==> src/rtl/spi_tx_shift_register.sv <==
// rtl/spi_tx_shift_register.sv - SPI master transmit shift register
//
// Purpose:
//   Captures a parallel word of up to 128 bits and serialises it onto mosi,
//   MSB-first or LSB-first, advancing one bit per shift_stb from the SCLK
//   generator. Signals completion to the master control FSM and mirrors the
//   receive shift register's char_len / lsb / go_busy handshake.
//
// Ports:
//   clk          system clock, rising edge
//   reset        asynchronous, active-high
//   char_len     transfer length in bits, 1..127 literal, 0 means 128
//   lsb          0 = MSB-first, 1 = LSB-first
//   txd          parallel transmit data, bits [N-1:0] used
//   load         capture txd into the data register (IDLE only)
//   go_busy      level-sensitive transfer request / enable
//   shift_stb    one-cycle strobe advancing mosi to the next bit
//   mosi         registered serial data out
//   tx_complete  high from end of last bit until go_busy drops
//   busy         high while a transfer is in progress
//   bits_left    bits not yet completed, 0..128
//
// Configuration:
//   SPI_TX_MOSI_IDLE_LOW_EN
//     defined   : mosi is 0 in IDLE and DONE, carries data only in ACTIVE
//     undefined : in IDLE mosi presents the would-be first bit of the data
//                 register (current lsb/char_len); in DONE it holds the last
//                 transmitted bit

module spi_tx_shift_register (
  input  logic         clk,
  input  logic         reset,
  input  logic [6:0]   char_len,
  input  logic         lsb,
  input  logic [127:0] txd,
  input  logic         load,
  input  logic         go_busy,
  input  logic         shift_stb,
  output logic         mosi,
  output logic         tx_complete,
  output logic         busy,
  output logic [7:0]   bits_left
);

  typedef enum logic [1:0] {
    IDLE   = 2'd0,
    ACTIVE = 2'd1,
    DONE   = 2'd2
  } state_t;

  state_t       state;
  state_t       state_next;
  logic [127:0] data;
  logic [127:0] data_next;
  logic [6:0]   idx;            // index of the bit currently on mosi
  logic [6:0]   idx_next;
  logic         lsb_lat;        // bit order frozen for the whole transfer
  logic         lsb_lat_next;
  logic [7:0]   bits_left_next;
  logic         mosi_next;
  logic         tx_complete_next;

  logic [6:0]   first_idx;
  logic [7:0]   len_dec;
  logic         idle_mosi;
  logic         done_mosi;

  // Length decode. For MSB-first the first index is N-1; the 7-bit
  // subtraction wraps 0 (meaning 128) to 127 naturally.
  assign len_dec   = (char_len == 7'd0) ? 8'd128 : {1'b0, char_len};
  assign first_idx = lsb ? 7'd0 : (char_len - 7'd1);

  // The data register only accepts new data while idle; when load and
  // go_busy coincide, the transfer must start from the freshly loaded txd.
  assign data_next = ((state == IDLE) && load) ? txd : data;

`ifdef SPI_TX_MOSI_IDLE_LOW_EN
  assign idle_mosi = 1'b0;
  assign done_mosi = 1'b0;
`else
  assign idle_mosi = data_next[first_idx];
  assign done_mosi = mosi;
`endif

  assign busy = (state == ACTIVE);

  always_ff @(posedge clk or posedge reset) begin
    if (reset) begin
      state       <= IDLE;
      data        <= '0;
      idx         <= '0;
      lsb_lat     <= 1'b0;
      bits_left   <= '0;
      mosi        <= 1'b0;
      tx_complete <= 1'b0;
    end else begin
      state       <= state_next;
      data        <= data_next;
      idx         <= idx_next;
      lsb_lat     <= lsb_lat_next;
      bits_left   <= bits_left_next;
      mosi        <= mosi_next;
      tx_complete <= tx_complete_next;
    end
  end

  always_comb begin
    state_next       = state;
    idx_next         = idx;
    lsb_lat_next     = lsb_lat;
    bits_left_next   = bits_left;
    mosi_next        = mosi;
    tx_complete_next = tx_complete;

    case (state)
      IDLE: begin
        mosi_next        = idle_mosi;
        bits_left_next   = 8'd0;
        tx_complete_next = 1'b0;
        if (go_busy) begin
          state_next     = ACTIVE;
          idx_next       = first_idx;
          lsb_lat_next   = lsb;
          bits_left_next = len_dec;
          mosi_next      = data_next[first_idx];
        end
      end

      ACTIVE: begin
        if (!go_busy) begin
          // Abort: no completion is reported.
          state_next     = IDLE;
          bits_left_next = 8'd0;
          mosi_next      = idle_mosi;
        end else if (shift_stb) begin
          if (bits_left > 8'd1) begin
            idx_next       = lsb_lat ? (idx + 7'd1) : (idx - 7'd1);
            bits_left_next = bits_left - 8'd1;
            mosi_next      = data[idx_next];
          end else begin
            // Strobe ending the last bit: mosi is not advanced past N-1/0.
            state_next       = DONE;
            bits_left_next   = 8'd0;
            tx_complete_next = 1'b1;
            mosi_next        = done_mosi;
          end
        end
      end

      DONE: begin
        mosi_next        = done_mosi;
        bits_left_next   = 8'd0;
        tx_complete_next = 1'b1;
        if (!go_busy) begin
          state_next       = IDLE;
          tx_complete_next = 1'b0;
          mosi_next        = idle_mosi;
        end
      end

      default: begin
        state_next       = IDLE;
        bits_left_next   = 8'd0;
        tx_complete_next = 1'b0;
        mosi_next        = 1'b0;
      end
    endcase
  end

endmodule

==> config.mk <==
export PLATFORM = ihp-sg13g2
export DESIGN_NAME = spi_tx_shift_register
export DESIGN_NICKNAME = d
export VERILOG_FILES = /design/src/rtl/spi_tx_shift_register.sv
export SDC_FILE = /design/constraint.sdc
export NUM_CORES = 1
export LEC_CHECK = 0
export BUFFER_PORTS_ARGS = -buffer_cell sg13g2_buf_2
export CELL_PAD_IN_SITES_DETAIL_PLACEMENT = 1
export CELL_PAD_IN_SITES_GLOBAL_PLACEMENT = 1
export CORE_ASPECT_RATIO = 1.5
export CORE_UTILIZATION = 40
export CTS_CLUSTER_SIZE = 6
export DETAILED_ROUTE_END_ITERATION = 6
export PLACE_DENSITY = 0.75
export SETUP_SLACK_MARGIN = 0.3
export SYNTH_ARGS = -nofsm -noshare
export SYNTH_HDL_FRONTEND = slang
export SYNTH_SLANG_ARGS = --single-unit
==> constraint.sdc <==
create_clock -name clk -period 4.1 [get_ports clk]
set_clock_uncertainty 0.05 [all_clocks]
set_input_delay 0.82 -clock clk [delete_from_list [all_inputs] [get_ports clk]]
set_output_delay 0.82 -clock clk [all_outputs]
set_load 0.005 [all_outputs]
## Yosys cells after proc, flatten, opt, wreduce, memory -nomap -nowiden

Index checks and enable logic that the tools add are counted.
Widths: inputs -> output; s select.

- Flip-flop bits (word level): 148
- Input port bits: 141
- Word-level logic and storage cells: 68
- Output and inout bits: 11

- Eq/ne operators: 11
- Magnitude comparators: 3
- Add/sub/neg operators: 4
- Muxes and demuxes: 34
- Reduce and logical (&&, ||, !) cells: 9

Operators with widths:

| kind | count |
|---|---|
| $mux 128 | 1 |
| $mux 7 | 6 |
| $mux 8 | 5 |
| $lt 7x8->1 const B | 2 |
| $pmux 8 s2 | 1 |
| $bmux 1 s7 | 2 |
| $pmux 7 s2 | 1 |
| $sub 7x1->7 const B | 2 |
| $mux 1 | 10 |
| $mux 2 | 5 |
| $ne 2x2->1 const B | 5 |
| $gt 8x1->1 const B | 1 |
| $sub 8x1->8 const B | 1 |
| $add 7x1->7 const B | 1 |
| $logic_not 7->1 | 1 |
| $ne 3x3->1 const B | 2 |
| $pmux 2 s3 | 1 |
| $reduce_and 3->1 | 2 |
| $reduce_and 5->1 | 1 |
| $reduce_and 4->1 | 1 |
| $ne 3x2->1 const B | 1 |
| $pmux 1 s3 | 1 |
| $eq 2x1->1 const B | 1 |
| $eq 2x2->1 const B | 1 |
| 6 further kinds | 6 |

## Longest topological paths before layout

Gate-level depths: netlist of the first run.

- Word-level depth: 8
- Depth in mapped cells: 13
- Depth with buffers taken out: 9

## Least setup slack after synthesis of the first run

OpenSTA, ideal clock, no wires.

- Path type: input -> register
- From: input port lsb
- To: register mosi
- Required time: 3.919 ns
- Cell stages on the path: 12
- Arrival: 2.175 ns
- Setup slack: 1.744 ns
- Buffers on the path: 3
- Setup time: 0.131 ns
- Cells stage by stage: buf_2 nor2_1 buf_1 buf_1 mux2_1 mux4_1 mux2_1 nand2_1 nand3_1 a221oi_1 or4_1 nand4_1

- Longest elaborated chain between the ends: 5
- Elaborated cells on any way between the ends: 6
- Classes of those cells: 6 x mux

RTL lines:

| item | RTL line | text |
|---|---|---|
| start, declared | 34 | `input logic lsb,` |
| $mux 7 * | 71 | `assign first_idx = lsb ? 7'd0 : (char_len - 7'd1);` |
| $bmux 1 s7 * | 81, 125 |  |
| $mux 1 (implied by the code) * | 81, 125 |  |
| $mux 1 (on tied branches) | 154, 130 |  |
| $pmux 1 s3 * | 115 | `case (state)` |
| end signal, assigned | 102 | `mosi <= mosi_next;` |
| end, declared | 39 | `output logic mosi,` |

Every way passes the cells marked *; elsewhere a longest branch is shown, timed or not. The select of a mux whose other input is x is not followed.
A chain may end at the register's enable or synchronous reset.

## Worst setup path in the final report of the first run

- From: input port char_len[0]
- To: register mosi

- Longest elaborated chain between the ends: 6
- Elaborated cells on any way between the ends: 7
- Classes of those cells: 1 x add/sub; 6 x mux

RTL lines:

| item | RTL line | text |
|---|---|---|
| start, declared | 33 | `input logic [6:0] char_len,` |
| $sub 7x1->7 * | 71 |  |
| $mux 7 * | 71 |  |
| $bmux 1 s7 * | 81, 125 |  |
| $mux 1 (implied by the code) * | 81, 125 |  |
| $mux 1 (on tied branches) | 154, 130 |  |
| $pmux 1 s3 * | 115 |  |

Marks and branches as above.

==> results.sh, run 1 <==
export IMPL_slew_violations=0
export IMPL_path_class="input port to flop"
export IMPL_cts_root_buf="buf_8"
export IMPL_seqCellArea_um2=7250
export IMPL_min_path_type="flop to flop"
export IMPL_status="complete, but fails checks"
export IMPL_io_buffers=151
export IMPL_hold_path_depth=2
export IMPL_ff2ff_setup_slack_ns=1.47
export IMPL_synthMostInstantiatedCell="dfrbpq_1"
export IMPL_clk_latency_ns=0.39
export IMPL_fin_nets=1187
export IMPL_multiInputGateArea_um2=8810
export IMPL_grt_first_pass_wirelength_mm=62.7
export IMPL_powerDensity_nw_per_um2=330
export IMPL_antenna_found_initial=0
export IMPL_fin_setup_tns_ns=0
export IMPL_initial_core_util_pct=40.7
export IMPL_htree_levels=5
export IMPL_rows=66
export IMPL_peakVddDrop_v=0.00580
export IMPL_tapcell_inserted=0
export IMPL_synth_net_count=956
export IMPL_synth_top_area_share_pct=42.5
export IMPL_cts_hold_fix_buffers=0
export IMPL_drcViolationCount=0
export IMPL_avgSynthCellArea_um2=20.9
export IMPL_ys_top_cells_by_count="dfrbpq_1 (148), mux2_1 (145), mux4_1 (82)"
export IMPL_grt_pass1_vias=8088
export IMPL_worst_slack_ns=1.21
export IMPL_synth_seq_cells=148
export IMPL_whs_endpoint="data[99]"
export IMPL_place_congestion=0.512
export IMPL_violations="max-fanout violations"
export IMPL_hold_start="data[99]"
export IMPL_final_antenna_net_count=0
export IMPL_drive_gt1_share_pct=19.5
export IMPL_final_area_um2=20000
export IMPL_numClockSinks=148
export IMPL_critPathCaptureType="flop"
export IMPL_synthesis_instances=815
export IMPL_grt_ovfl_total=0
export IMPL_wl_per_cell_um=40.1
export IMPL_cap_viol_max_count=0
export IMPL_hold_violations=0
export IMPL_io_pin_count=152
export IMPL_drv_fanout=1
export IMPL_fmax_mhz=346
export IMPL_die_area_um2=58700
export IMPL_drtIter0Drc=440
export IMPL_ys_types=31
export IMPL_pre_cts_ws_ns=0.796
export IMPL_cts_buffer_depth=3
export IMPL_synth_seq_area_share_pct=42.5
export IMPL_ys_warn_count=1
export IMPL_dpl_cell_count=995
export IMPL_start_kind="input port"
export IMPL_r2r_cells=8
export IMPL_period_minus_slack_ns=2.89
export IMPL_syn_area_um2=17100
export IMPL_rr_startpoint="lsb_lat"
export IMPL_tightest_slew_ns=0.715
export IMPL_leakage_nw=1420
export IMPL_cts_buffers_inserted=49
export IMPL_synth_flop_cell="dfrbpq_1"
export IMPL_die_h_um=288
export IMPL_setup_viol=0
export IMPL_layout_worst_path_cycle_share_pct=70.6
export IMPL_cts_tree="built"
export IMPL_routed_wl_mm=42.3
export IMPL_yosys_area_top_type="dfrbpq_1"
export IMPL_dpl_instance_area_um2=18400
export IMPL_syn2layout_area_growth_pct=17.0
export IMPL_clk_pin_slew_ns=0.03
export IMPL_grt_max_degree=17
export IMPL_cts_resized=0
export IMPL_finalNonFillerCells=1056
export IMPL_r2r_end="mosi"
export IMPL_cp_required_ns=4.29
export IMPL_postCtsSetupBuffers=0
export IMPL_arrival_ns=3.09
export IMPL_fillers=2680
export IMPL_num_vias=7646
export IMPL_die_w_um=204
export IMPL_cp_max_fo=8
export IMPL_hpwl_mm=34.2
export IMPL_slew_headroom_pct=71.5
export IMPL_dr_pass1_iters=5
export IMPL_n_antenna_cell=0
export IMPL_grt_usage_pct=9.56
export IMPL_core_um2=41900
export IMPL_rsz0062_at_grt="no"
export IMPL_synth_area_top_cells="dfrbpq_1 (42%), mux4_1 (18%), mux2_1 (15%)"
export IMPL_vias_per_cell=7.24
==> per-layer routing <==
metal,wire [µm],vias to the layer above,GRT usage (%)
Metal1,-,3692,-
Metal4,2040,0,0.396
Metal3,17700,217,14.0
Metal5,0,-,0
Metal2,22700,3737,25.0
==> worst max-delay path: stages <==
cell	delay, ns
buf_2	0.09
buf_1	0.17
nor2_1	0.45
buf_1	0.30
buf_2	0.19
mux4_1	0.16
mux4_1	0.21
mux2_1	0.13
and2_1	0.08
nor4_1	0.24
or4_1	0.16
nand4_1	0.07
==> layout make-up <==
type | instances | area share, %
Sequential cell | 148 | 36.3
Timing Repair Buffer | 252 | 10.6
Inverter | 42 | 1.15
Multi-Input combinational cell | 553 | 44.1
Clock inverter | 12 | 0.327
Clock buffer | 49 | 7.53
==> layout by cell type, fill, tap and decap left out, drive strengths merged <==
cell      n
a21o      1
a21oi    27
a221oi    6
a22oi    21
and2      7
and3      3
and4      2
buf     301
dfrbpq  148
inv      54
mux2    145
mux4     82
nand2    53
nand2b   12
nand3    14
nand3b    4
nand4     5
nor2     47
nor2b    13
nor3     11
nor4     15
o21ai    58
or2       6
or4       5
xnor2    10
xor2      6
==> flip-flops by register name, summed over array words and instances, names as in the netlist <==
signal       cells
state            2
lsb_lat          1
tx_complete      1
idx              7
mosi             1
bits_left        8
data           128
==> through the flow <==
step	util (%)	hold WS, ns	total power [W]
detailed placement	43.9	0.255	0.00490
global placement	43.9	0.246	0.00486
finish	47.6	0.262	0.00659
floorplan	-	0.222	0.00441
CTS	47.6	0.261	0.00660
global route	47.6	0.273	0.00686
==> worst max path at each step <==
stage	to	startpoint	slack, ns
after floorplan	bits_left[0]	reset	0.50
after global placement	mosi	char_len[0]	0.88
after detailed placement	mosi	char_len[0]	0.80
after CTS	mosi	char_len[0]	1.20
after global routing	mosi	char_len[0]	1.06
final	mosi	char_len[0]	1.21
==> power breakdown <==
group          switching [W]  internal, W
logic               0.000931      0.00120
clock network       0.000529      0.00117
registers           0.000245      0.00253
total                0.00170      0.00489
==> logic make-up (layout without fill, tap and decap cells) <==
kind of cell | count (synthesis) | in the layout | synth area share [%]
multiplexers | 227 | 227 | 33.7
AND/OR/NAND/NOR | 197 | 197 | 10.1
flip-flops | 148 | 148 | 42.5
buffers and inverters | 114 | 355 | 5.93
AO/OA/AOI/OAI | 113 | 113 | 6.44
XOR/XNOR | 16 | 16 | 1.36
Power figures use the tool's default switching activity.
==> run 2, diff against run 1 <==
Clock period 4.1 ns to 2.8 ns, I/O delays scaled along.
==> results.sh, run 2 (synthesis results as in run 1) <==
export IMPL_slew_headroom_pct=78.0
export IMPL_tapcell_inserted=0
export IMPL_cts_buffers_inserted=49
export IMPL_period_minus_slack_ns=2.36
export IMPL_min_path_type="flop to flop"
export IMPL_initial_core_util_pct=40.7
export IMPL_die_w_um=204
export IMPL_rows=66
export IMPL_fin_nets=1206
export IMPL_drcViolationCount=0
export IMPL_tightest_slew_ns=0.551
export IMPL_largest_register_ffs=128
export IMPL_grt_first_pass_wirelength_mm=62.8
export IMPL_drtIter0Drc=443
export IMPL_violations="max-fanout violations"
export IMPL_grt_usage_pct=9.64
export IMPL_drive_gt1_share_pct=21.1
export IMPL_routed_wl_mm=42.6
export IMPL_cp_max_fo=8
export IMPL_layout_worst_path_cycle_share_pct=84.2
export IMPL_grt_pass1_vias=8001
export IMPL_layout_common_cells="buf_2 (165), dfrbpq_1 (148), mux2_1 (145)"
export IMPL_powerDensity_nw_per_um2=477
export IMPL_path_class="flop to flop"
export IMPL_hpwl_mm=34.0
export IMPL_numClockSinks=148
export IMPL_status="complete, but fails checks"
export IMPL_largestRegisters="data: 128 flops, bits_left: 8 flops, idx: 7 flops"
export IMPL_setup_viol=0
export IMPL_drv_fanout=1
export IMPL_finalNonFillerCells=1075
export IMPL_dpl_cell_count=1013
export IMPL_peakVddDrop_v=0.00655
export IMPL_largest_register="data"
export IMPL_wl_per_cell_um=39.6
export IMPL_htree_levels=5
export IMPL_seqCellArea_um2=7250
export IMPL_fillers=2695
export IMPL_critPathCaptureType="flop"
export IMPL_fmax_mhz=424
export IMPL_io_pin_count=152
export IMPL_clk_pin_slew_ns=0.03
export IMPL_rsz0062_at_grt="no"
export IMPL_slew_violations=0
export IMPL_vias_per_cell=7.02
export IMPL_cts_root_buf="buf_8"
export IMPL_arrival_ns=2.54
export IMPL_final_common_cell="buf_2"
export IMPL_grt_ovfl_total=0
export IMPL_clk_latency_ns=0.38
export IMPL_hold_violations=0
export IMPL_grt_max_degree=17
export IMPL_cap_viol_max_count=0
export IMPL_dr_pass1_iters=4
export IMPL_cts_buffer_depth=3
export IMPL_leakage_nw=1400
export IMPL_place_congestion=0.515
export IMPL_die_h_um=288
export IMPL_core_um2=41900
export IMPL_multiInputGateArea_um2=8810
export IMPL_die_area_um2=58700
export IMPL_io_buffers=151
export IMPL_syn2layout_area_growth_pct=18.8
export IMPL_num_vias=7545
export IMPL_final_util_pct=48.4
export IMPL_n_antenna_cell=0
export IMPL_cp_required_ns=2.98
export IMPL_antenna_found_initial=0
export IMPL_fin_setup_tns_ns=0
export IMPL_start_kind="flop"
export IMPL_final_antenna_net_count=0
export IMPL_cts_tree="built"
## run 2: final timing paths
| path | from | to | slack (ns) | depth (start not counted) |
|---|---|---|---|---|
| max in group asynchronous | reset | data[3] | 1.54 | 5 |
| worst min-delay path | tx_complete | tx_complete | 0.26 | 2 |
| worst min register to register | tx_complete | tx_complete | 0.26 | 2 |
| worst max-delay path | state[0] | mosi | 0.44 | 11 |
| min in group asynchronous | reset | data[55] | 0.59 | 3 |
| worst max register to register | state[0] | mosi | 0.44 | 11 |
## run 2: cell type report
type                    instances  share of cell area (%)
clock inverters                12                   0.322
clock buffers                  49                    7.41
multi-input cells             553                    43.4
repair buffers                271                    12.0
flip-flops and latches        148                    35.7
inverters                      42                    1.14
## run 2: critical path, cell delays in order (launching register included)
cell and delay (ns):
dfrbpq_1 0.24, nor2_1 0.10, and2_1 0.30, buf_2 0.25
buf_2 0.19, mux2_1 0.20, mux4_1 0.23, nor2_1 0.07
nor4_1 0.06, nor4_1 0.24, or4_1 0.17, nand4_1 0.10
## run 2: timing repair
item / CTS / global route
hold buffers: 0 / 0
setup buffers: 0 / 1
gates resized for setup: 0 / 0
setup endpoints to repair: 0 / 1
## run 2: layer usage
layer,GRT usage (%),wire length [µm],up-vias,share of wire (%)
Metal4,0,1250,0,2.9
Metal5,0,0,-,0
Metal1,-,-,3739,-
Metal3,14.1,17800,163,42
Metal2,25.7,23500,3643,55
## run 2: per-stage QoR
stage	power (W)	hold slack (ns)	setup WS [ns]	instance area [µm²]
global placement	0.00712	0.251	0.299	18700
finish	0.00968	0.262	0.442	20300
detailed placement	0.00718	0.257	0.216	18700
global route	0.0101	0.278	0.339	20300
CTS	0.00969	0.264	0.446	20300
floorplan	0.00643	0.222	0.695	17100
## run 2: report_power, final
group	internal (W)	switching (W)	total, W
clock	0.00171	0.000773	0.00248
sequential	0.00370	0.000363	0.00406
combinational	0.00178	0.00136	0.00314
